This design was run with modified .lib files in place of the original ASAP7 PDK's. Gate delays, capacitances and power were changed (see the excerpt below), so these are not the results of the original ASAP7. The PDK's .lef, .gds and wire RC files are unchanged.

--- config.mk ---
export PLATFORM = asap7
export DESIGN_NAME = hour12_bcd_loader_flat
export DESIGN_NICKNAME = d
export VERILOG_FILES = /design/src/rtl/clock_pkg.sv /design/src/rtl/hour12_bcd_loader_if.sv /design/src/rtl/hour12_bcd_encoder.sv /design/src/rtl/hour12_bcd_loader.sv /design/src/flat_wrapper.sv
export SDC_FILE = /design/constraint.sdc
export NUM_CORES = 1
export LEC_CHECK = 0
export BUFFER_PORTS_ARGS = -buffer_cell BUFx4_ASAP7_75t_R
export CORE_MARGIN = 2
export CORE_UTILIZATION = 45
export CORNER = TC
export DETAILED_ROUTE_END_ITERATION = 12
export HOLD_SLACK_MARGIN = 5.0
export PLACE_DENSITY_LB_ADDON = 0.05
export RECOVER_POWER = 100
export SYNTH_ARGS = -nofsm -noshare
export SYNTH_HDL_FRONTEND = slang
export SYNTH_SLANG_ARGS = --single-unit
export TC_NLDM_LIB_FILES = /design/modified/asap7sc7p5t_AO_RVT_TT_nldm_211120.lib /design/modified/asap7sc7p5t_INVBUF_RVT_TT_nldm_220122.lib /design/modified/asap7sc7p5t_OA_RVT_TT_nldm_211120.lib /design/modified/asap7sc7p5t_SIMPLE_RVT_TT_nldm_211120.lib /design/modified/asap7sc7p5t_SEQ_RVT_TT_nldm_220123.lib
--- constraint.sdc ---
# times in ps, capacitances in fF
create_clock -name CLK -period 440 [get_ports CLK]
set_input_delay 22 -clock CLK [delete_from_list [all_inputs] [get_ports CLK]]
set_output_delay 22 -clock CLK [all_outputs]
set_load 0.5 [all_outputs]
--- src/rtl/clock_pkg.sv ---
// Shared clock-datapath definitions: 12-hour count geometry, BCD digit width,
// setter FSM states and the modulo-12 increment used by the hour registers.
package clock_pkg;

  localparam int CNT12_W   = 4;
  localparam int CNT12_MAX = 11;
  localparam int BCD_W     = 4;

  typedef enum logic [1:0] {
    IDLE   = 2'd0,
    CHECK  = 2'd1,
    COMMIT = 2'd2
  } set_state_t;

  // 0 encodes 12 o'clock, so 11 wraps to 0.
  function automatic logic [CNT12_W-1:0] cnt12_inc(input logic [CNT12_W-1:0] cnt);
    return (cnt == CNT12_W'(CNT12_MAX)) ? '0 : cnt + 1'b1;
  endfunction

endpackage

--- src/rtl/hour12_bcd_loader_if.sv ---
// Set-request handshake between a time-setting source and hour12_bcd_loader.
// SET_AMPM exists only when HOUR12_AMPM_EN is defined.
interface hour12_bcd_loader_if;
  import clock_pkg::*;

  logic             SET_VALID;
  logic             SET_READY;
  logic             SET_HOUR10;
  logic [BCD_W-1:0] SET_HOUR1;
`ifdef HOUR12_AMPM_EN
  logic             SET_AMPM;
`endif

`ifdef HOUR12_AMPM_EN
  modport master (output SET_VALID, SET_HOUR10, SET_HOUR1, SET_AMPM, input SET_READY);
  modport slave  (input SET_VALID, SET_HOUR10, SET_HOUR1, SET_AMPM, output SET_READY);
`else
  modport master (output SET_VALID, SET_HOUR10, SET_HOUR1, input SET_READY);
  modport slave  (input SET_VALID, SET_HOUR10, SET_HOUR1, output SET_READY);
`endif

endinterface

--- src/rtl/hour12_bcd_encoder.sv ---
// Combinational BCD hour (1..12) to 12-hour count encoder with legality flag.
module hour12_bcd_encoder
  import clock_pkg::*;
(
  input  logic               hour10,
  input  logic [BCD_W-1:0]   hour1,
  output logic [CNT12_W-1:0] cnt,
  output logic               legal
);

  always_comb begin
    // NOTE: defaults first so no path through this block leaves an output unassigned (no latch).
    cnt   = '0;
    legal = 1'b0;
    if (!hour10) begin
      if (hour1 >= BCD_W'(1) && hour1 <= BCD_W'(9)) begin
        legal = 1'b1;
        cnt   = hour1;
      end
    end else begin
      case (hour1)
        BCD_W'(0): begin legal = 1'b1; cnt = CNT12_W'(10); end
        BCD_W'(1): begin legal = 1'b1; cnt = CNT12_W'(11); end
        BCD_W'(2): begin legal = 1'b1; cnt = '0;           end
        default:   begin legal = 1'b0; cnt = '0;           end
      endcase
    end
  end

endmodule

--- src/rtl/hour12_bcd_loader.sv ---
// Hour-keeping register with BCD time-set: validates and loads a BCD hour, advances on
// TICK_HOUR and flags the 11->12 rollover. Optional meridiem flag: HOUR12_AMPM_EN.
module hour12_bcd_loader
  import clock_pkg::*;
(
  input  logic                 CLK,
  input  logic                 nRST,
  input  logic                 TICK_HOUR,
  hour12_bcd_loader_if.slave   set_if,
  output logic [CNT12_W-1:0]   CNT12,
  output logic                 CARRY,
  output logic                 SET_ERR
`ifdef HOUR12_AMPM_EN
  ,
  output logic                 AMPM
`endif
);

  set_state_t         state;
  logic               set_ready;
  logic               hold_h10;
  logic [BCD_W-1:0]   hold_h1;
`ifdef HOUR12_AMPM_EN
  logic               hold_ampm;
`endif
  logic [CNT12_W-1:0] enc_cnt;
  logic               enc_legal;

  assign set_if.SET_READY = set_ready;

  hour12_bcd_encoder u_encoder (
    .hour10 (hold_h10),
    .hour1  (hold_h1),
    .cnt    (enc_cnt),
    .legal  (enc_legal)
  );

  // NOTE: all state below uses non-blocking assignments so every register samples pre-edge values.
  always_ff @(posedge CLK or negedge nRST) begin
    if (!nRST) begin
      state     <= IDLE;
      set_ready <= 1'b1;
      CNT12     <= '0;
      CARRY     <= 1'b0;
      SET_ERR   <= 1'b0;
      // NOTE: the holding registers are reset too; they are a few flops, not a memory.
      hold_h10  <= 1'b0;
      hold_h1   <= '0;
`ifdef HOUR12_AMPM_EN
      hold_ampm <= 1'b0;
      AMPM      <= 1'b0;
`endif
    end else begin
      CARRY   <= 1'b0;
      SET_ERR <= 1'b0;

      // A tick landing on the COMMIT edge is dropped: the load wins.
      if (TICK_HOUR && state != COMMIT) begin
        CNT12 <= cnt12_inc(CNT12);
        if (CNT12 == CNT12_W'(CNT12_MAX)) begin
          CARRY <= 1'b1;
`ifdef HOUR12_AMPM_EN
          AMPM  <= ~AMPM;
`endif
        end
      end

      case (state)
        IDLE: begin
          if (set_if.SET_VALID && set_ready) begin
            hold_h10  <= set_if.SET_HOUR10;
            hold_h1   <= set_if.SET_HOUR1;
`ifdef HOUR12_AMPM_EN
            hold_ampm <= set_if.SET_AMPM;
`endif
            set_ready <= 1'b0;
            state     <= CHECK;
          end
        end
        CHECK: begin
          if (enc_legal) begin
            state <= COMMIT;
          end else begin
            SET_ERR   <= 1'b1;
            set_ready <= 1'b1;
            state     <= IDLE;
          end
        end
        COMMIT: begin
          CNT12     <= enc_cnt;
`ifdef HOUR12_AMPM_EN
          AMPM      <= hold_ampm;
`endif
          set_ready <= 1'b1;
          state     <= IDLE;
        end
        default: begin
          set_ready <= 1'b1;
          state     <= IDLE;
        end
      endcase
    end
  end

endmodule
--- src/flat_wrapper.sv ---
// flat-port wrapper written by rule: the top's interface ports become plain ports
module hour12_bcd_loader_flat import clock_pkg::*;
  (CLK, nRST, TICK_HOUR, CNT12, CARRY, SET_ERR, set_if_SET_VALID, set_if_SET_HOUR10, set_if_SET_HOUR1, set_if_SET_READY);
  hour12_bcd_loader_if set_if_i ();
  input  logic CLK;
  input  logic nRST;
  input  logic TICK_HOUR;
  output logic [CNT12_W-1:0] CNT12;
  output logic CARRY;
  output logic SET_ERR;
  input wire logic [$bits(set_if_i.SET_VALID)-1:0] set_if_SET_VALID;
  input wire logic [$bits(set_if_i.SET_HOUR10)-1:0] set_if_SET_HOUR10;
  input wire logic [$bits(set_if_i.SET_HOUR1)-1:0] set_if_SET_HOUR1;
  output wire logic [$bits(set_if_i.SET_READY)-1:0] set_if_SET_READY;
  assign set_if_i.SET_VALID = set_if_SET_VALID;
  assign set_if_i.SET_HOUR10 = set_if_SET_HOUR10;
  assign set_if_i.SET_HOUR1 = set_if_SET_HOUR1;
  assign set_if_SET_READY = set_if_i.SET_READY;
  hour12_bcd_loader u_core (.CLK(CLK), .nRST(nRST), .TICK_HOUR(TICK_HOUR), .set_if(set_if_i), .CNT12(CNT12), .CARRY(CARRY), .SET_ERR(SET_ERR));
endmodule
--- asap7_excerpts/config.mk ---
# Some lines of asap7/config.mk
# A value set with ?= is a default, which the design's own settings replace.
export DONT_USE_CELLS          = *x1p*_ASAP7* *xp*_ASAP7*
export DONT_USE_CELLS          += SDF* ICG*
export IO_PLACER_H             ?= M4
export IO_PLACER_V             ?= M5
export MIN_ROUTING_LAYER       ?= M2
export MIN_CLK_ROUTING_LAYER   ?= M4
export MAX_ROUTING_LAYER       ?= M7
--- asap7_excerpts/tech.lef ---
# Some lines of asap7/lef/asap7_tech_1x_201209.lef
LAYER M2
  TYPE ROUTING ;
  DIRECTION HORIZONTAL ;
  WIDTH 0.018 ;
  PITCH 0.045 0.036 ;
END M2
LAYER M3
  TYPE ROUTING ;
  DIRECTION VERTICAL ;
  PITCH 0.036 ;
  WIDTH 0.018 ;
END M3
LAYER M4
  TYPE ROUTING ;
  DIRECTION HORIZONTAL ;
  PITCH 0.048 ;
  WIDTH 0.024 ;
END M4
LAYER M5
  TYPE ROUTING ;
  DIRECTION VERTICAL ;
  PITCH 0.048 ;
  WIDTH 0.024 ;
END M5
LAYER M6
  TYPE ROUTING ;
  DIRECTION HORIZONTAL ;
  PITCH 0.064 ;
  WIDTH 0.032 ;
END M6
LAYER M7
  TYPE ROUTING ;
  DIRECTION VERTICAL ;
  PITCH 0.064 ;
  WIDTH 0.032 ;
  TYPE ROUTING ;
  DIRECTION VERTICAL ;
END M7
# Some lines of asap7/lef/asap7sc7p5t_28_R_1x_220121a.lef
SITE asap7sc7p5t
  CLASS CORE ;
  SIZE 0.054 BY 0.270 ;
END asap7sc7p5t
--- asap7_excerpts/setRC.tcl ---
# Some lines of asap7/setRC.tcl
# Resistance in kohm and capacitance in fF, per um of wire. Final timing uses extracted values instead.
set_layer_rc -layer M2 -resistance 4.62311E-02 -capacitance 1.84542E-01
set_layer_rc -layer M3 -resistance 3.63251E-02 -capacitance 1.53955E-01
set_layer_rc -layer M4 -resistance 2.03083E-02 -capacitance 1.89434E-01
set_layer_rc -layer M5 -resistance 1.93005E-02 -capacitance 1.71593E-01
set_layer_rc -layer M6 -resistance 1.18619E-02 -capacitance 1.76146E-01
set_layer_rc -layer M7 -resistance 1.25311E-02 -capacitance 1.47030E-01
set_wire_rc -signal -resistance 3.23151E-02 -capacitance 1.73323E-01
set_wire_rc -clock -resistance 5.13971E-02 -capacitance 1.44549E-01
--- asap7_excerpts/modified/cells.lib ---
/* Modified .lib (not the original ASAP7 values) */
/* An excerpt, not the whole library; the values are the modified ones that the flow read. It holds,
   for a selection of cell families, the type with the most instances after synthesis (run 1). Some
   cells of the worst setup path after layout (run 1) are included. Some of that path's arcs have
   their delay table, with only the index points near the path's slews and loads. Where several
   tables fit an arc's edges, the slowest sets its delay; tables that set no delay on this path are
   left out. The other tables are samples, cut to their first index points. All files have the units
   and conditions of the first. Everything else is left out. */
/* /design/modified/asap7sc7p5t_AO_RVT_TT_nldm_211120.lib (modified) */
library (asap7sc7p5t_AO_RVT_TT_nldm_211120) {
  delay_model : table_lookup;
  capacitive_load_unit (1,ff);
  leakage_power_unit : "1pW";
  time_unit : "1ps";
  voltage_unit : "1V";
  input_threshold_pct_fall : 50;
  input_threshold_pct_rise : 50;
  nom_voltage : 0.7;
  output_threshold_pct_fall : 50;
  output_threshold_pct_rise : 50;
  slew_lower_threshold_pct_fall : 10;
  slew_lower_threshold_pct_rise : 10;
  slew_upper_threshold_pct_fall : 90;
  slew_upper_threshold_pct_rise : 90;
  lu_table_template (delay_template_7x7_x1) {
    variable_1 : input_net_transition;
    variable_2 : total_output_net_capacitance;
  }
  cell (AO21x1_ASAP7_75t_R) {
    area : 0.08748;
    leakage_power () {
      value : 60.6665;
    }
    pin (Y) {
      direction : output;
      function : "(A1 * A2) + (B)";
      timing () {
        related_pin : "A1";
        timing_sense : positive_unate;
        timing_type : combinational;
        cell_rise (delay_template_7x7_x1) {
          index_1 ("5, 10");
          index_2 ("0.72, 1.44");
          values ( \
            "13.6311, 16.3065", \
            "14.5368, 17.211" \
          );
        }
      }
    }
    pin (A1) {
      direction : input;
      capacitance : 0.583826;
    }
    pin (A2) {
      direction : input;
      capacitance : 0.598521;
    }
    pin (B) {
      direction : input;
      capacitance : 0.599274;
    }
  }
}
/* /design/modified/asap7sc7p5t_INVBUF_RVT_TT_nldm_220122.lib (modified) */
library (asap7sc7p5t_INVBUF_RVT_TT_nldm_211120) {
  lu_table_template (delay_template_7x7_x1) {
    variable_1 : input_net_transition;
    variable_2 : total_output_net_capacitance;
  }
  power_lut_template (power_template_7x7_x1) {
    variable_1 : input_transition_time;
    variable_2 : total_output_net_capacitance;
  }
  cell (BUFx6f_ASAP7_75t_R) {
    area : 0.1458;
    leakage_power () {
      value : 249.656;
    }
    pin (Y) {
      direction : output;
      function : "A";
      timing () {
        related_pin : "A";
        timing_sense : positive_unate;
        timing_type : combinational;
        cell_rise (delay_template_7x7_x1) {
          index_1 ("5, 10, 20");
          index_2 ("2.88, 5.76");
          values ( \
            "15.2765, 17.7948", \
            "17.0767, 19.5899", \
            "20.5145, 23.0175" \
          );
        }
      }
    }
    pin (A) {
      direction : input;
      capacitance : 1.6359;
    }
  }
  cell (INVx1_ASAP7_75t_R) {
    area : 0.04374;
    leakage_power () {
      value : 32.7416;
    }
    pin (Y) {
      direction : output;
      function : "!A";
      timing () {
        related_pin : "A";
        timing_sense : negative_unate;
        timing_type : combinational;
        cell_rise (delay_template_7x7_x1) {
          index_1 ("5, 10");
          index_2 ("0.72, 1.44, 2.88");
          values ( \
            "4.62779, 6.59364, 10.4356", \
            "5.82857, 7.78265, 11.5996" \
          );
        }
      }
      internal_power () {
        related_pin : "A";
        rise_power (power_template_7x7_x1) {
          index_1 ("5, 10");
          index_2 ("0.72, 1.44");
          values ( \
            "0.108203, 0.111034", \
            "0.103451, 0.106122" \
          );
        }
      }
    }
    pin (A) {
      direction : input;
      capacitance : 0.824504;
    }
  }
}
/* /design/modified/asap7sc7p5t_OA_RVT_TT_nldm_211120.lib (modified) */
library (asap7sc7p5t_OA_RVT_TT_nldm_211120) {
  lu_table_template (delay_template_7x7_x1) {
    variable_1 : input_net_transition;
    variable_2 : total_output_net_capacitance;
  }
  power_lut_template (power_template_7x7_x1) {
    variable_1 : input_transition_time;
    variable_2 : total_output_net_capacitance;
  }
  cell (OA211x2_ASAP7_75t_R) {
    area : 0.11664;
    pin (Y) {
      direction : output;
      function : "(A1 * B * C) + (A2 * B * C)";
      timing () {
        related_pin : "B";
        timing_sense : positive_unate;
        timing_type : combinational;
        when : "(A1 * A2 * C)";
        cell_fall (delay_template_7x7_x1) {
          index_1 ("10, 20");
          index_2 ("1.44, 2.88");
          values ( \
            "39.4139, 43.7396", \
            "42.9453, 47.2501" \
          );
        }
      }
    }
    pin (A1) {
      direction : input;
      capacitance : 0.63452;
    }
    pin (A2) {
      direction : input;
      capacitance : 0.67198;
    }
    pin (B) {
      direction : input;
      capacitance : 0.511956;
    }
    pin (C) {
      direction : input;
      capacitance : 0.52579;
    }
  }
  cell (OA21x2_ASAP7_75t_R) {
    area : 0.10206;
    leakage_power () {
      value : 101.359;
    }
    pin (Y) {
      direction : output;
      function : "(A1 * B) + (A2 * B)";
      timing () {
        related_pin : "B";
        timing_sense : positive_unate;
        timing_type : combinational;
        when : "(A1 * !A2)";
        cell_fall (delay_template_7x7_x1) {
          index_1 ("5, 10");
          index_2 ("1.44, 2.88, 5.76");
          values ( \
            "18.0925, 21.2894, 26.8039", \
            "20.0198, 23.2137, 28.727" \
          );
        }
      }
      internal_power () {
        related_pin : "B";
        when : "(!A1 * A2)";
        rise_power (power_template_7x7_x1) {
          index_1 ("5, 10, 20");
          index_2 ("1.44, 2.88, 5.76");
          values ( \
            "0.180214, 0.188922, 0.197758", \
            "0.176372, 0.184818, 0.193879", \
            "0.17203, 0.17594, 0.185782" \
          );
        }
      }
    }
    pin (A1) {
      direction : input;
      capacitance : 0.721089;
    }
    pin (A2) {
      direction : input;
      capacitance : 0.760358;
    }
    pin (B) {
      direction : input;
      capacitance : 0.74445;
    }
  }
  cell (OAI21x1_ASAP7_75t_R) {
    area : 0.11664;
    pin (Y) {
      direction : output;
      function : "(!A1 * !A2) + (!B)";
      timing () {
        related_pin : "A2";
        timing_sense : negative_unate;
        timing_type : combinational;
        cell_rise (delay_template_7x7_x1) {
          index_1 ("10, 20");
          index_2 ("0.72, 1.44, 2.88");
          values ( \
            "12.5093, 15.5523, 21.596", \
            "15.1494, 18.4133, 24.456" \
          );
        }
      }
    }
    pin (A1) {
      direction : input;
      capacitance : 1.44612;
    }
    pin (A2) {
      direction : input;
      capacitance : 1.23825;
    }
    pin (B) {
      direction : input;
      capacitance : 1.6259;
    }
  }
}
/* /design/modified/asap7sc7p5t_SIMPLE_RVT_TT_nldm_211120.lib (modified) */
library (asap7sc7p5t_SIMPLE_RVT_TT_nldm_211120) {
  lu_table_template (delay_template_7x7_x1) {
    variable_1 : input_net_transition;
    variable_2 : total_output_net_capacitance;
  }
  cell (AND4x1_ASAP7_75t_R) {
    area : 0.10206;
    leakage_power () {
      value : 72.781;
    }
    pin (Y) {
      direction : output;
      function : "(A * B * C * D)";
      timing () {
        related_pin : "A";
        timing_sense : positive_unate;
        timing_type : combinational;
        cell_rise (delay_template_7x7_x1) {
          index_1 ("5, 10, 20");
          index_2 ("0.72, 1.44");
          values ( \
            "19.0197, 21.9987", \
            "19.8348, 22.8394", \
            "21.722, 24.6979" \
          );
        }
      }
    }
    pin (A) {
      direction : input;
      capacitance : 0.660028;
    }
    pin (B) {
      direction : input;
      capacitance : 0.613298;
    }
    pin (C) {
      direction : input;
      capacitance : 0.609727;
    }
    pin (D) {
      direction : input;
      capacitance : 0.630235;
    }
  }
  cell (MAJx2_ASAP7_75t_R) {
    area : 0.13122;
    pin (Y) {
      direction : output;
      function : "(A * B) + (A * C) + (B * C)";
      timing () {
        related_pin : "B";
        timing_sense : positive_unate;
        timing_type : combinational;
        when : "(A * !C)";
        cell_fall (delay_template_7x7_x1) {
          index_1 ("40, 80, 160");
          index_2 ("1.44, 2.88, 5.76");
          values ( \
            "24.7086, 26.9259, 30.5963", \
            "30.9072, 33.2447, 37.0339", \
            "39.5466, 42.0706, 45.9719" \
          );
        }
      }
    }
    pin (A) {
      direction : input;
      capacitance : 0.81276;
    }
    pin (B) {
      direction : input;
      capacitance : 1.53369;
    }
    pin (C) {
      direction : input;
      capacitance : 1.30425;
    }
  }
  cell (MAJx3_ASAP7_75t_R) {
    area : 0.1458;
    leakage_power () {
      value : 113.988;
    }
    pin (Y) {
      direction : output;
      function : "(A * B) + (A * C) + (B * C)";
    }
    pin (A) {
      direction : input;
      capacitance : 0.811944;
    }
    pin (B) {
      direction : input;
      capacitance : 1.5352;
    }
    pin (C) {
      direction : input;
      capacitance : 1.3036;
    }
  }
  cell (NAND2x1_ASAP7_75t_R) {
    area : 0.08748;
    leakage_power () {
      value : 72.076;
    }
    pin (Y) {
      direction : output;
      function : "(!A) + (!B)";
      timing () {
        related_pin : "A";
        timing_sense : negative_unate;
        timing_type : combinational;
        cell_rise (delay_template_7x7_x1) {
          index_1 ("5, 10");
          index_2 ("0.72, 1.44");
          values ( \
            "8.19791, 10.5396", \
            "9.55307, 11.9717" \
          );
        }
      }
    }
    pin (A) {
      direction : input;
      capacitance : 1.26743;
    }
    pin (B) {
      direction : input;
      capacitance : 1.26762;
    }
  }
  cell (NOR2x1_ASAP7_75t_R) {
    area : 0.08748;
    leakage_power () {
      value : 30.3632;
    }
    pin (Y) {
      direction : output;
      function : "(!A * !B)";
      timing () {
        related_pin : "A";
        timing_sense : negative_unate;
        timing_type : combinational;
        cell_rise (delay_template_7x7_x1) {
          index_1 ("5, 10, 20");
          index_2 ("0.72, 1.44");
          values ( \
            "10.8255, 14.098", \
            "12.5793, 15.8777", \
            "15.3639, 19.0341" \
          );
        }
      }
    }
    pin (A) {
      direction : input;
      capacitance : 1.36185;
    }
    pin (B) {
      direction : input;
      capacitance : 1.38336;
    }
  }
  cell (OR3x1_ASAP7_75t_R) {
    area : 0.08748;
    leakage_power () {
      value : 50.3811;
    }
    pin (Y) {
      direction : output;
      function : "(A) + (B) + (C)";
      timing () {
        related_pin : "A";
        timing_sense : positive_unate;
        timing_type : combinational;
        cell_rise (delay_template_7x7_x1) {
          index_1 ("5, 10, 20");
          index_2 ("0.72, 1.44, 2.88");
          values ( \
            "14.7682, 18.1652, 24.6206", \
            "16.6282, 20.0187, 26.4844", \
            "19.8195, 23.2182, 29.6909" \
          );
        }
      }
    }
    pin (A) {
      direction : input;
      capacitance : 0.597424;
    }
    pin (B) {
      direction : input;
      capacitance : 0.558593;
    }
    pin (C) {
      direction : input;
      capacitance : 0.558881;
    }
  }
  cell (TIEHIx1_ASAP7_75t_R) {
    area : 0.04374;
    leakage_power () {
      value : 0.438416;
    }
    pin (H) {
      direction : output;
      function : "1";
    }
  }
  cell (XNOR2x2_ASAP7_75t_R) {
    area : 0.16038;
    leakage_power () {
      value : 96.9802;
    }
    pin (Y) {
      direction : output;
      function : "(A * B) + (!A * !B)";
      timing () {
        related_pin : "A";
        timing_sense : positive_unate;
        timing_type : combinational;
        when : "B";
        cell_rise (delay_template_7x7_x1) {
          index_1 ("5, 10, 20");
          index_2 ("1.44, 2.88");
          values ( \
            "23.6847, 27.6819", \
            "24.9335, 28.9302", \
            "27.3651, 31.3484" \
          );
        }
      }
    }
    pin (A) {
      direction : input;
      capacitance : 1.12828;
    }
    pin (B) {
      direction : input;
      capacitance : 1.0908;
    }
  }
}
/* /design/modified/asap7sc7p5t_SEQ_RVT_TT_nldm_220123.lib (modified) */
library (asap7sc7p5t_SEQ_RVT_TT_nldm_220123) {
  lu_table_template (delay_template_7x7) {
    variable_1 : input_net_transition;
    variable_2 : total_output_net_capacitance;
  }
  power_lut_template (passive_power_template_7x1) {
    variable_1 : input_transition_time;
  }
  cell (DFFASRHQNx1_ASAP7_75t_R) {
    area : 0.37908;
    leakage_power () {
      value : 121.193;
    }
    pin (QN) {
      direction : output;
      function : "IQN";
      timing () {
        related_pin : "CLK";
        timing_sense : non_unate;
        timing_type : rising_edge;
        cell_fall (delay_template_7x7) {
          index_1 ("20, 40");
          index_2 ("5.76, 11.52");
          values ( \
            "58.3016, 73.0041", \
            "62.1584, 76.8713" \
          );
        }
      }
    }
    pin (CLK) {
      direction : input;
      capacitance : 0.532334;
      internal_power () {
        when : "(!D * !RESETN * !SETN * !QN)";
        rise_power (passive_power_template_7x1) {
          index_1 ("5, 10");
          values ( \
            "0.20026, 0.198081" \
          );
        }
      }
    }
    pin (D) {
      direction : input;
      capacitance : 0.645931;
    }
    pin (RESETN) {
      direction : input;
      capacitance : 0.850758;
    }
    pin (SETN) {
      direction : input;
      capacitance : 1.24137;
    }
    ff (IQN,IQNN) {
      clear : "!SETN";
      clocked_on : "CLK";
      next_state : "!D";
      preset : "!RESETN";
    }
  }
}
Results with the modified .lib:
# ---- Word level (Yosys, flattened, before mapping)
# Cells that the tools add are included.
dict set report totals {
  output_inout_bits 7
  word_cells 46
  reg_bits 14
  in_bits 9
}
dict set report classes {
  magnitude_cmp 2
  muxes 19
  addsub 1
  eq_ne 8
  n_reduce_logical 9
}
# op n
set op_table {}
lappend op_table {{$mux 4} 5}
lappend op_table {{$mux 1} 9}
lappend op_table {{$pmux 4 s2} 1}
lappend op_table {{$add 4x1->4 const B} 1}
lappend op_table {{$eq 4x1->1 const B} 1}
lappend op_table {{$eq 4x2->1 const B} 1}
lappend op_table {{$eq 4x4->1 const B} 1}
lappend op_table {{$ge 4x1->1 const B} 1}
lappend op_table {{$le 4x4->1 const B} 1}
lappend op_table {{$logic_not 4->1} 1}
lappend op_table {{$mux 2} 2}
lappend op_table {{$ne 2x2->1 const B} 2}
lappend op_table {{$pmux 2 s2} 1}
lappend op_table {{$reduce_and 2->1} 2}
lappend op_table {{$logic_and 1x1->1} 3}
lappend op_table {{$reduce_or 3->1} 1}
lappend op_table {{$eq 2x1->1 const B} 1}
lappend op_table {{$eq 2x2->1 const B} 1}
lappend op_table {{$logic_not 2->1} 1}
lappend op_table {{$ne 2x1->1 const B} 1}
lappend op_table {{$pmux 1 s2} 1}
lappend op_table {{$reduce_bool 2->1} 1}

# ---- Logic depth before layout (Yosys ltp)
# Gate-level depths: netlist (run 1).
dict set report depth {
  depth_word 6
  depth_mapped 5
}

# ---- Hierarchy
# Synthesis (run 1) repeated with hierarchy kept, for this count alone.
dict set report unflattened {
  hier_cells 85
  hier_area_um2 11.970
}
# module cells_per_inst instances area_per_inst_um2 seq_area_each_um2
set by_module_without_submodules {}
lappend by_module_without_submodules {hour12_bcd_loader 69 1 10.396 5.307}
lappend by_module_without_submodules {hour12_bcd_encoder 16 1 1.575 0.000}

# ---- Worst setup path before layout (run 1)
# Ideal clock, no wire load.
dict set report synth_timing {
  path_type {reg2reg}
  start {reg u_core.hold_h1[2]}
  end {reg u_core.set_ready (netlist: u_core.set_if.SET_READY)}
  path_buffers 0
  path_stages_with_launch 5
  required_time_ps 423.3
  arrival_ps 157.1
  synth_period_minus_slack_ps 173.8
  path_slack_ps 266.2
  path_cell_list {DFFASRHQNx1 > MAJx2 > OA21x2 > OA211x2 > OAI21x1}
}
dict set report synth_between {
  elab_chain_cells 6
  elab_cells_between_ends 12
  classes_between {order compare: 2; eq/ne: 3; mux: 3; reduce/logical: 4}
}
# element line_no
set synth_lines {}
lappend synth_lines {{start: declaration} hour12_bcd_loader.sv:22} ;# logic [BCD_W-1:0] hold_h1;
lappend synth_lines {{start signal: assignment} hour12_bcd_loader.sv:72} ;# hold_h1 <= set_if.SET_HOUR1;
lappend synth_lines {{$ge 4x1->1 (tied with other cells)} hour12_bcd_encoder.sv:16} ;# if (hour1 >= BCD_W'(1) && hour1 <= BCD_W'(9)) begin
lappend synth_lines {{$logic_and 1x1->1 or $reduce_or 3->1 (tied branches)} -}
lappend synth_lines {{$mux 1 (on tied branches)} {hour12_bcd_encoder.sv:16, hour12_bcd_encoder.sv:21}}
lappend synth_lines {{$mux 1 (*)} hour12_bcd_encoder.sv:15} ;# if (!hour10) begin
lappend synth_lines {{$ne 2x2->1 (no source line) (*)} -}
lappend synth_lines {{$reduce_and 2->1 (no source line) (*)} -}
lappend synth_lines {{end signal: assignment} hour12_bcd_loader.sv:42} ;# set_ready <= 1'b1;
lappend synth_lines {{end signal: assignment} hour12_bcd_loader.sv:76} ;# set_ready <= 1'b0;
lappend synth_lines {{end signal: assignment} hour12_bcd_loader.sv:85} ;# set_ready <= 1'b1;
lappend synth_lines {{end: declaration} hour12_bcd_loader.sv:20} ;# logic set_ready;
# Every way passes the cells marked *; elsewhere a longest branch is shown, timed or not.
# A chain may end at the register's enable or synchronous reset.

# ---- Worst setup path in the final report (run 1)
# Ends and elaborated chain as after synthesis.

# ---- Cells and area after synthesis (run 1), for the excerpt's cell types
# cell_type n total_area_um2
set synth_cell_usage {}
lappend synth_cell_usage {INVx1 15 0.656}
lappend synth_cell_usage {DFFASRHQNx1 14 5.307}
lappend synth_cell_usage {OA21x2 5 0.510}
lappend synth_cell_usage {NOR2x1 5 0.437}
lappend synth_cell_usage {OR3x1 5 0.437}
lappend synth_cell_usage {AO21x1 4 0.350}
lappend synth_cell_usage {BUFx6f 3 0.437}
lappend synth_cell_usage {OAI21x1 3 0.350}
lappend synth_cell_usage {AND4x1 3 0.306}
lappend synth_cell_usage {OA211x2 2 0.233}
lappend synth_cell_usage {NAND2x1 2 0.175}
lappend synth_cell_usage {XNOR2x2 1 0.160}
lappend synth_cell_usage {MAJx3 1 0.146}
lappend synth_cell_usage {MAJx2 1 0.131}
lappend synth_cell_usage {TIEHIx1 1 0.044}
lappend synth_cell_usage {{other types (10)} 14 1.735}
lappend synth_cell_usage {{all cells} 79 11.416}

# ---- Slew, load and delay along the final worst setup path (run 1)
# Loads are pin plus wire capacitance. Wire resistance can move a delay away from a plain table lookup.
dict set report layout_launch {
  path_type {reg2reg}
  launch_clk_at_ps 46.8
}
# cell_type pins edge_in_out wire_delay_in_ps input_transition_ps fanout output_load_fF arc_delay_ps
set layout_path_arcs {}
lappend layout_path_arcs {DFFASRHQNx1 {CLK -> QN} {rise -> fall} 0.0 28.5 6 8.23 65.9}
lappend layout_path_arcs {MAJx2 {B -> Y} {fall -> fall} 0.7 51.6 1 0.82 25.5}
lappend layout_path_arcs {OA21x2 {B -> Y} {fall -> fall} 0.1 7.0 2 2.23 20.6}
lappend layout_path_arcs {OA211x2 {B -> Y} {fall -> fall} 0.1 15.2 1 1.30 40.8}
lappend layout_path_arcs {OAI21x1 {A2 -> Y} {fall -> rise} 0.1 15.8 1 0.71 14.0}
dict set report layout_capture {
  arrival_ps 214.5
  required_time_ps 477.1
  path_slack_ps 262.6
}

Results with the modified .lib:
==> flow_metrics.py, run 1 <==
metrics = {
    "finish": {
        "final_cell_mix": "INVx1, BUFx4, DFFASRHQNx1, TIEHIx1, BUFx2",
        "final_nets": 125,
        "regArea_um2": 5.31,
        "fillerInstances": 138,
        "antenna_cells": 0,
        "drive_gt1_frac": 0.360,
        "synthToLayoutAreaGrowth_pct": 30.1,
        "final_cells": 150,
        "post-route-util": 0.615,
        "multi_input_area_um2": 4.97,
    },
    "outcome": {
        "status": "finished, final reports clean",
    },
    "critical_path": {
        "slowest_stage": "DFFASRHQNx1",
        "path_max_fanout": 6,
        "critPathArrivalTime_ps": 215,
        "crit_path_end_kind": "flop",
        "worstPathCellList": "MAJx2 -> OA21x2 -> OA211x2 -> OAI21x1",
        "critPathLaunchType": "flop",
        "crit_buf_inv": 0,
        "critPathTopFamily": "compound AO/OA/AOI/OAI gates",
        "cp_data_required_time_ps": 477,
        "r2r_setup_slack_ps": 263,
        "path_class": "reg -> reg",
        "slowest_delay_ps": 66,
    },
    "yosys": {
        "synth_cells": 79,
        "async_flop_share": 1.00,
        "syn_area_per_cell_um2": 0.145,
        "yosys_warnings": 1,
        "ys_ff_latch": 14,
        "ys_seq_area_frac": 0.465,
        "synth.area.top_cells": "DFFASRHQNx1, INVx1, OA21x2",
        "yosys.area.top_type": "DFFASRHQNx1",
        "yosysTopAreaCellShare": 0.465,
        "ys.flop_type": "DFFASRHQNx1",
        "netlist-cell-type-count": 25,
        "syn_area_um2": 11.4,
    },
    "clocking": {
        "clock_latency_ps": 47,
        "path_clk_slew_ps": 28,
        "htreeDepth": 1,
        "cts_buffer_depth": 2,
        "clkSinkCount": 14,
        "cts_tree": "built",
        "cts_inserted_buffers": 3,
        "cts_root_buf": "BUFx2",
    },
    "sta": {
        "post-route-period-util": 0.403,
        "clock_skew_ps": 4.40,
        "relSlewSlack": 0.729,
        "timing.fmax_mhz": 5640,
        "setup_viol": 0,
        "slew_viol_final": 0,
        "worst_slack_ps": 263,
        "setup_tns_ps": 0,
        "layout_min_cycle_time_ps": 177,
        "rsz0062_at_grt": "false",
        "hold_viol": 0,
        "worst_slew_pin_slew_ps": 86.6,
    },
    "detailed_routing": {
        "wl_per_cell_um": 1.39,
        "vias": 794,
        "drc_errors": 0,
        "antenna_left": 0,
        "drtPass1Iterations": 4,
        "drt-initial-drc-count": 30,
        "routed_wl_um": 209,
        "avgViaCountPerCell": 5.29,
    },
    "placement": {
        "portBuffers": 15,
        "dpl_worst_slack_ps": 262,
        "dp_hpwl_um": 163,
        "placed_cells": 140,
        "place.gp.congestion": 0.486,
    },
    "power_and_ir_drop": {
        "pwr-share-comb": 0.506,
        "pwr_density_cell_nw_per_um2": 12600,
        "p_int_uw": 100,
        "switching_share": 0.465,
        "p_seq_frac": 0.387,
        "p_sw_uw": 87.1,
        "power_uw": 187,
        "cellLeakagePower_nw": 5.49,
        "power.share.clock": 0.107,
        "vdd_ir_drop_max_mv": 4.28,
    },
    "global_route": {
        "grt_start_max_net_pins": 14,
        "grt_usage": 0.0335,
        "grt_pass1_vias": 765,
        "grt_pass1_wl_um": 341,
        "gr-total-overflow": 0,
    },
    "floorplanning": {
        "die_w_um": 9.04,
        "start_util": 0.473,
        "pin_count": 16,
        "core_area_um2": 24.1,
        "num_rows": 18,
        "die-area_um2": 81.6,
        "dieHeight_um": 9.04,
    },
    "run": {
        "cap_violations": 0,
    },
    "hold_path": {
        "hold_class": "in -> async",
    },
}
## routing by layer
layer | wire length, um | up-vias | track usage
M5 | 10 | 0 | 0.0177
M6 | 0 | 0 | 0
M3 | 105 | 29 | 0.0643
M7 | 0 | - | 0
M4 | 17 | 14 | 0.0169
M1 | - | 322 | -
M2 | 75 | 429 | 0.0659
## power by group through the flow
stage / Sequential [mW] / Combinational [mW] / Clock (mW)
floorplan: 0.0639 / 0.0892 / 0
global placement: 0.0727 / 0.0937 / 0
detailed placement: 0.0737 / 0.0944 / 0
CTS: 0.0727 / 0.0958 / 0.0204
global route: 0.0744 / 0.100 / 0.0215
finish: 0.0725 / 0.0949 / 0.0200
## cell usage after synthesis (all sizes together), types with 2 or more instances
cell type,count
OA21,5
NAND2,3
DFFASRHQN,14
INV,15
OA211,2
AND4,5
BUF,3
OAI21,3
OR3,5
AND5,2
NOR2,5
AO21,4
MAJ,2
AND2,2
AND3,2
## per-stage QoR
stage / cell area, um2 / hold slack (ps)
after detailed placement: 14.1 / 39.8
after global placement: 14.1 / 39.5
after floorplan: 12.0 / 3.87
after global routing: 14.9 / 7.53
after CTS: 14.9 / 7.87
final: 14.9 / 8.65
## tightest hold or removal path, stage by stage
cell	delay (ps)
BUFx2	14
BUFx2	17
BUFx4	24
## kinds of logic (layout without fill, tap and decap cells)
family | Yosys count | in the layout | share of synthesized area
flip-flops | 14 | 14 | 0.465
other | 1 | 14 | 0.00383
adder cells (fa/ha/maj) | 2 | 2 | 0.0243
AO/OA/AOI/OAI | 16 | 16 | 0.152
buffers and inverters | 18 | 40 | 0.0958
XOR/XNOR | 2 | 2 | 0.0281
AND/OR/NAND/NOR | 26 | 26 | 0.231
## what timing repair did
item,4_1_cts,5_1_grt
endpoints found under the hold margin,18,0
setup buffers,0,0
hold buffers,7,0
resized for setup,0,0
## final timing paths
kind / startpoint / end / cells past startpoint
setup / recovery: u_core.hold_h1[2] / u_core.set_if.SET_READY / 4
hold / removal: nRST / u_core.set_if.SET_READY / 3
setup reg to reg: u_core.hold_h1[2] / u_core.set_if.SET_READY / 4
hold reg to reg: u_core.state[1] / u_core.set_if.SET_READY / 1
max in group asynchronous: nRST / u_core.CNT12[1] / 4
min in group CLK: TICK_HOUR / u_core.CARRY / 2
## registers in the layout, summed over array words and instances, names as in the netlist
name,flops
u_core.CARRY,1
u_core.CNT12,4
u_core.SET_ERR,1
u_core.hold_h1,4
u_core.hold_h10,1
u_core.set_if.SET_READY,1
u_core.state,2
## layout make-up
| type | count | share of cell area |
|---|---|---|
| Clock buffer | 3 | 0.0147 |
| Inverter | 15 | 0.0442 |
| Multi-Input combinational cell | 46 | 0.335 |
| Sequential cell | 14 | 0.357 |
| Tap cell | 36 | 0.0707 |
| Tie cell | 14 | 0.0412 |
| Timing Repair Buffer | 22 | 0.137 |
Power figures use the tool's default switching activity.
==> run 2, diff against run 1 <==
--- a/config.mk
+++ b/config.mk
@@ -5,6 +5,7 @@
 export SDC_FILE = /design/constraint.sdc
 export NUM_CORES = 1
 export LEC_CHECK = 0
+export ABC_AREA = 1
 export BUFFER_PORTS_ARGS = -buffer_cell BUFx4_ASAP7_75t_R
 export CORE_MARGIN = 2
 export CORE_UTILIZATION = 45
==> constraint.sdc (replaced) <==
# times in ps, capacitances in fF
create_clock -name CLK -period 181 [get_ports CLK]
set_input_delay 9.05 -clock CLK [delete_from_list [all_inputs] [get_ports CLK]]
set_output_delay 9.05 -clock CLK [all_outputs]
set_load 0.5 [all_outputs]
Results with the modified .lib:
==> run 2 against run 1 <==
  * Area after synthesis increased by 8.6%
  * Combinational power increased to 2.9 times the previous value
  * Critical path depth increased by 2
  * Wire length increased by 1.9%
  * Largest power group unchanged
  * Fmax increased by 5.3%
  * Design area increased by 9.3%
  * Flip-flop and latch count unchanged
  * Non-clock buffer count increased by 2
  * Via count increased by 7.7%
  * Die area increased by 4.7%
  * Critical endpoint is now u_core.CNT12[0]
  * Power increased to 2.5 times the previous value
==> flow_metrics.py, run 2 <==
metrics = {
    "outcome": {
        "status": "finished, final reports clean",
    },
    "sta": {
        "post-route-period-util": 0.931,
        "worst_slew_pin_slew_ps": 75.2,
        "clock_skew_ps": 3.78,
        "slew_viol_final": 0,
        "timing.fmax_mhz": 5930,
        "rsz0062_at_grt": "false",
        "relSlewSlack": 0.765,
        "layout_min_cycle_time_ps": 169,
        "setup_tns_ps": 0,
        "hold_viol": 0,
        "setup_viol": 0,
    },
    "placement": {
        "dp_hpwl_um": 182,
        "place.gp.congestion": 0.505,
        "portBuffers": 15,
    },
    "clocking": {
        "path_clk_slew_ps": 30,
        "cts_inserted_buffers": 3,
        "clock_latency_ps": 48,
        "cts_buffer_depth": 2,
        "cts_root_buf": "BUFx2",
        "htreeDepth": 1,
        "cts_tree": "built",
        "clkSinkCount": 14,
    },
    "finish": {
        "final_nets": 144,
        "layout_commonest_cell": "INVx1",
        "drive_gt1_frac": 0.366,
        "antenna_cells": 0,
        "synthToLayoutAreaGrowth_pct": 31.1,
        "fillerInstances": 142,
        "final_cell_mix": "INVx1, BUFx4, DFFASRHQNx1, TIEHIx1, BUFx2",
        "post-route-util": 0.645,
        "top_regs": "u_core.CNT12 x4, u_core.hold_h1 x4, u_core.state x2",
    },
    "run": {
        "cap_violations": 0,
    },
    "critical_path": {
        "worstPathCellList": "INVx1 -> NAND2x1 -> AND2x2 -> AO22x1 -> AOI21x1 -> INVx1",
        "slowest_stage": "DFFASRHQNx1",
        "slowest_delay_ps": 50,
        "crit_path_end_kind": "flop",
        "cp_common_cell": "INVx1",
        "critPathArrivalTime_ps": 205,
        "critPathLaunchType": "flop",
        "cp_data_required_time_ps": 217,
        "path_max_fanout": 8,
        "path_class": "reg -> reg",
    },
    "yosys": {
        "yosysTopAreaCellShare": 0.428,
        "ys_ff_latch": 14,
        "syn_area_um2": 12.4,
        "netlist-cell-type-count": 21,
        "ys_seq_area_frac": 0.428,
        "yosys.area.top_type": "DFFASRHQNx1",
        "synth.most_common_cell": "INVx1",
        "synth.area.top_cells": "DFFASRHQNx1, AOI21x1, AND2x2",
        "syn_area_per_cell_um2": 0.132,
        "ys_top_cells_by_count": "INVx1, DFFASRHQNx1, AND2x2",
        "async_flop_share": 1.00,
        "synth_cells": 94,
        "yosys_warnings": 1,
        "ys.flop_type": "DFFASRHQNx1",
    },
    "global_route": {
        "gr-total-overflow": 0,
        "use_m3": 0.0612,
        "m4_usage": 0.0149,
        "busiest_layer": "M2",
        "grt_use_m2": 0.0685,
        "grt_start_max_net_pins": 15,
        "grt_pass1_wl_um": 360,
        "grt_usage": 0.0323,
        "grt_pass1_vias": 824,
    },
    "detailed_routing": {
        "drtPass1Iterations": 2,
        "wl_per_cell_um": 1.25,
        "vias": 855,
        "antenna_left": 0,
        "avgViaCountPerCell": 5.03,
        "routed_wl_um": 213,
        "drt-initial-drc-count": 31,
        "drc_errors": 0,
    },
    "floorplanning": {
        "die-area_um2": 85.5,
        "num_rows": 18,
        "dieHeight_um": 9.25,
        "core_area_um2": 25.2,
        "start_util": 0.492,
        "pin_count": 16,
        "die_w_um": 9.25,
    },
    "power_and_ir_drop": {
        "pwr_density_cell_nw_per_um2": 29000,
        "cellLeakagePower_nw": 6.77,
        "vdd_ir_drop_max_mv": 12.9,
    },
    "hold_path": {
        "hold_class": "in -> reg",
    },
}
-- run 2: logic make-up (layout without fill, tap and decap cells) --
family,after synthesis,in the layout,share of synthesized area
other cells,1,14,0.00353
xor+xnor,1,1,0.0129
compound gates,22,22,0.206
simple gates,32,32,0.252
flops,14,14,0.428
buf+inv,24,51,0.0976
-- run 2: cell type report --
class                      instances  area, um2  area share
multi-input combinational         55       5.64       0.347
sequential                        14       5.31       0.327
timing repair buffer              24       2.19       0.135
inverter                          23       1.05      0.0646
tap                               36       1.05      0.0646
tie                               14      0.612      0.0377
clock buffer                       4      0.394      0.0242
-- run 2: report_power, final --
part           switching (mW)  leakage, nW  internal, mW  total [mW]
combinational           0.158         5.55         0.112       0.271
sequential             0.0317        0.947        0.0984       0.130
clock                  0.0351        0.270        0.0351      0.0702
-- run 2: timing repair --
| action | CTS | global route |
|---|---|---|
| setup buffers | 0 | 0 |
| hold endpoints to repair | 24 | 0 |
| gates resized for setup | 0 | 0 |
| hold buffers | 9 | 0 |
-- run 2: stage by stage --
step / instance area (um2) / cells / setup slack [ps] / hold WS (ps) / power (mW)
floorplan: 13.0 / 107 / 29.9 / -9.08 / 0.362
global placement: 15.4 / 157 / 27.1 / 26.5 / 0.412
detailed placement: 15.4 / 157 / 23.6 / 26.5 / 0.417
CTS: 16.4 / 170 / 19.0 / 9.64 / 0.489
global route: 16.2 / 170 / 8.20 / 8.94 / 0.492
finish: 16.2 / 170 / 12.5 / 9.59 / 0.471
-- run 2: worst max-delay path, delay by kind of cell (launching register included) --
kind,cells,cell delay [ps]
buffers and inverters,2,22
DFF,1,50
and+or+nand+nor,2,57
AOI/OAI and AO/OA,2,27
-- run 2: final timing paths --
path,cells past startpoint,slack (ps),startpoint,endpoint
worst min-delay path,4,10,TICK_HOUR,u_core.CNT12[1]
worst max register to register,6,12,u_core.state[1],u_core.CNT12[0]
min in group asynchronous,3,14,nRST,u_core.CARRY
worst max-delay path,6,12,u_core.state[1],u_core.CNT12[0]
max in group asynchronous,3,130,nRST,u_core.set_if.SET_READY
worst min register to register,1,42,u_core.CNT12[2],u_core.CARRY
-- run 2: per-layer routing --
metal / share of wire / up-vias / routed length [um]
M1: - / 358 / -
M2: 0.41 / 448 / 87
M3: 0.48 / 42 / 102
M4: 0.075 / 7 / 16
M5: 0.028 / 0 / 6
M6: 0 / 0 / 0
M7: 0 / - / 0
==> run 3, diff against run 2 <==
--- a/config.mk
+++ b/config.mk
@@ -7,7 +7,7 @@
 export LEC_CHECK = 0
 export ABC_AREA = 1
 export BUFFER_PORTS_ARGS = -buffer_cell BUFx4_ASAP7_75t_R
-export CORE_MARGIN = 2
+export CORE_MARGIN = 1.5
 export CORE_UTILIZATION = 45
 export CORNER = TC
 export DETAILED_ROUTE_END_ITERATION = 12
==> constraint.sdc (replaced) <==
# times in ps, capacitances in fF
create_clock -name CLK -period 181 [get_ports CLK]
set_input_delay 45.25 -clock CLK [delete_from_list [all_inputs] [get_ports CLK]]
set_output_delay 45.25 -clock CLK [all_outputs]
set_load 0.5 [all_outputs]
Results with the modified .lib:
==> run 3 against run 2 <==
  * Cell count down 4.1%
  * Critical path depth is 4 lower
  * First-iteration DRC count is 19% higher
  * Flip-flop and latch count is the same
  * Register-to-register slack about the same
  * Clock skew grew 0.18 ps
  * Clock power is 1% lower
  * Worst setup slack worse by 7.7 ps
  * Largest power group unchanged
  * Die area is 20% lower
  * Highest routed layer unchanged
  * Combinational power up 3%
==> flow_metrics.py, run 3 (synthesized netlist as in run 2, its figures left out) <==
metrics = {
    "outcome": {
        "status": "finished, final reports clean",
    },
    "global_route": {
        "grt_pass1_wl_um": 350,
        "grt_pass1_vias": 812,
        "gr-total-overflow": 0,
        "grt_start_max_net_pins": 15,
        "grt_usage": 0.0409,
    },
    "power_and_ir_drop": {
        "vdd_ir_drop_max_mv": 11.4,
        "pwr_density_cell_nw_per_um2": 30400,
        "cellLeakagePower_nw": 6.56,
    },
    "detailed_routing": {
        "wl_m3_um": 97,
        "antenna_left": 0,
        "wl_per_cell_um": 1.24,
        "avgViaCountPerCell": 4.99,
        "drt-initial-drc-count": 37,
        "wl_m2_um": 76,
        "drtPass1Iterations": 4,
        "wl_m4_um": 20,
        "routed_wl_um": 202,
        "vias": 814,
        "drc_errors": 0,
    },
    "floorplanning": {
        "num_rows": 18,
        "die_w_um": 8.25,
        "pin_count": 16,
        "die-area_um2": 68.0,
        "dieHeight_um": 8.25,
        "start_util": 0.492,
        "core_area_um2": 25.2,
    },
    "placement": {
        "placed_cells": 157,
        "dp_hpwl_um": 171,
        "place.gp.congestion": 0.489,
        "dpl_worst_slack_ps": 23.2,
        "portBuffers": 15,
    },
    "finish": {
        "post-route-util": 0.627,
        "final_cell_mix": "INVx1, DFFASRHQNx1, TIEHIx1, BUFx4, AND2x2",
        "drive_gt1_frac": 0.354,
        "layout_commonest_cell": "INVx1",
        "synthToLayoutAreaGrowth_pct": 27.4,
        "top_regs": "u_core.CNT12 x4, u_core.hold_h1 x4, u_core.state x2",
        "antenna_cells": 0,
        "fillerInstances": 160,
        "final_nets": 137,
        "final_cells": 163,
    },
    "critical_path": {
        "slowest_stage": "DFFASRHQNx1",
        "path_class": "reg -> out",
        "worstPathCellList": "INVx2 -> BUFx4",
        "crit_path_end_kind": "output port",
        "critPathArrivalTime_ps": 131,
        "crit_buf_inv": 2,
        "path_max_fanout": 4,
        "critPathLaunchType": "flop",
        "slowest_delay_ps": 49,
        "critPathTopFamily": "flip-flops",
        "cp_data_required_time_ps": 136,
        "r2r_setup_slack_ps": 12,
    },
    "hold_path": {
        "hold_class": "in -> async",
    },
    "clocking": {
        "clock_latency_ps": 47,
        "cts_inserted_buffers": 3,
        "cts_buffer_depth": 2,
        "path_clk_slew_ps": 30,
        "cts_root_buf": "BUFx2",
        "cts_tree": "built",
        "htreeDepth": 1,
        "clkSinkCount": 14,
    },
    "sta": {
        "setup_viol": 0,
        "worst_slack_ps": 4.75,
        "worst_slew_pin_slew_ps": 74.8,
        "relSlewSlack": 0.766,
        "layout_min_cycle_time_ps": 176,
        "rsz0062_at_grt": "false",
        "hold_viol": 0,
        "slew_viol_final": 0,
        "post-route-period-util": 0.974,
        "timing.fmax_mhz": 5670,
        "setup_tns_ps": 0,
        "clock_skew_ps": 3.97,
    },
    "run": {
        "cap_violations": 0,
    },
}
run 3: repair_timing:
item,CTS,global route
pin swaps,0,0
endpoints found under the setup margin,2,2
setup buffers,0,2
hold buffers,0,0
resized for setup,2,1
run 3: final timing paths:
| kind | startpoint | end | cells past startpoint |
|---|---|---|---|
| worst max-delay path | u_core.CNT12[0] | CNT12[0] | 2 |
| worst min-delay path | nRST | u_core.hold_h1[3] | 1 |
| worst max register to register | u_core.state[1] | u_core.CNT12[2] | 6 |
| worst min register to register | u_core.CNT12[2] | u_core.CARRY | 1 |
| max in group asynchronous | nRST | u_core.set_if.SET_READY | 1 |
| min in group CLK | set_if_SET_VALID | u_core.set_if.SET_READY | 3 |
run 3: final cells by class:
class	count	area [um2]	area share
flip-flops and latches	14	5.31	0.336
multi-input cells	55	5.64	0.357
tie cells	14	0.612	0.0388
clock buffers	4	0.394	0.0249
well taps	36	1.05	0.0665
repair buffers	17	1.69	0.107
inverters	23	1.09	0.0693
run 3: metal layers:
metal	global-route usage	up-vias	share of wire
M1	-	344	-
M2	0.0806	435	0.38
M3	0.0792	28	0.48
M4	0.0218	7	0.099
M5	0.0191	0	0.035
M6	0	0	0
M7	0	-	0
run 3: through the flow:
step	instance area [um2]	hold WS, ps	total power, mW
floorplan	13.0	27.1	0.362
global placement	15.4	43.3	0.411
detailed placement	15.4	43.3	0.416
CTS	15.8	8.30	0.487
global route	15.8	11.5	0.504
finish	15.8	12.2	0.480
run 3: worst reg2reg max path, stage by stage (launching register included):
cell	delay, ps
DFFASRHQNx1	50
INVx1	15
NAND2x1	33
AND2x2	25
AND2x2	15
AOI21x1	9
NAND2x1	9
run 3: report_power, final:
part	switching (mW)	internal [mW]	leakage [nW]
registers	0.0332	0.0984	0.947
logic	0.161	0.118	5.34
clock network	0.0343	0.0351	0.270
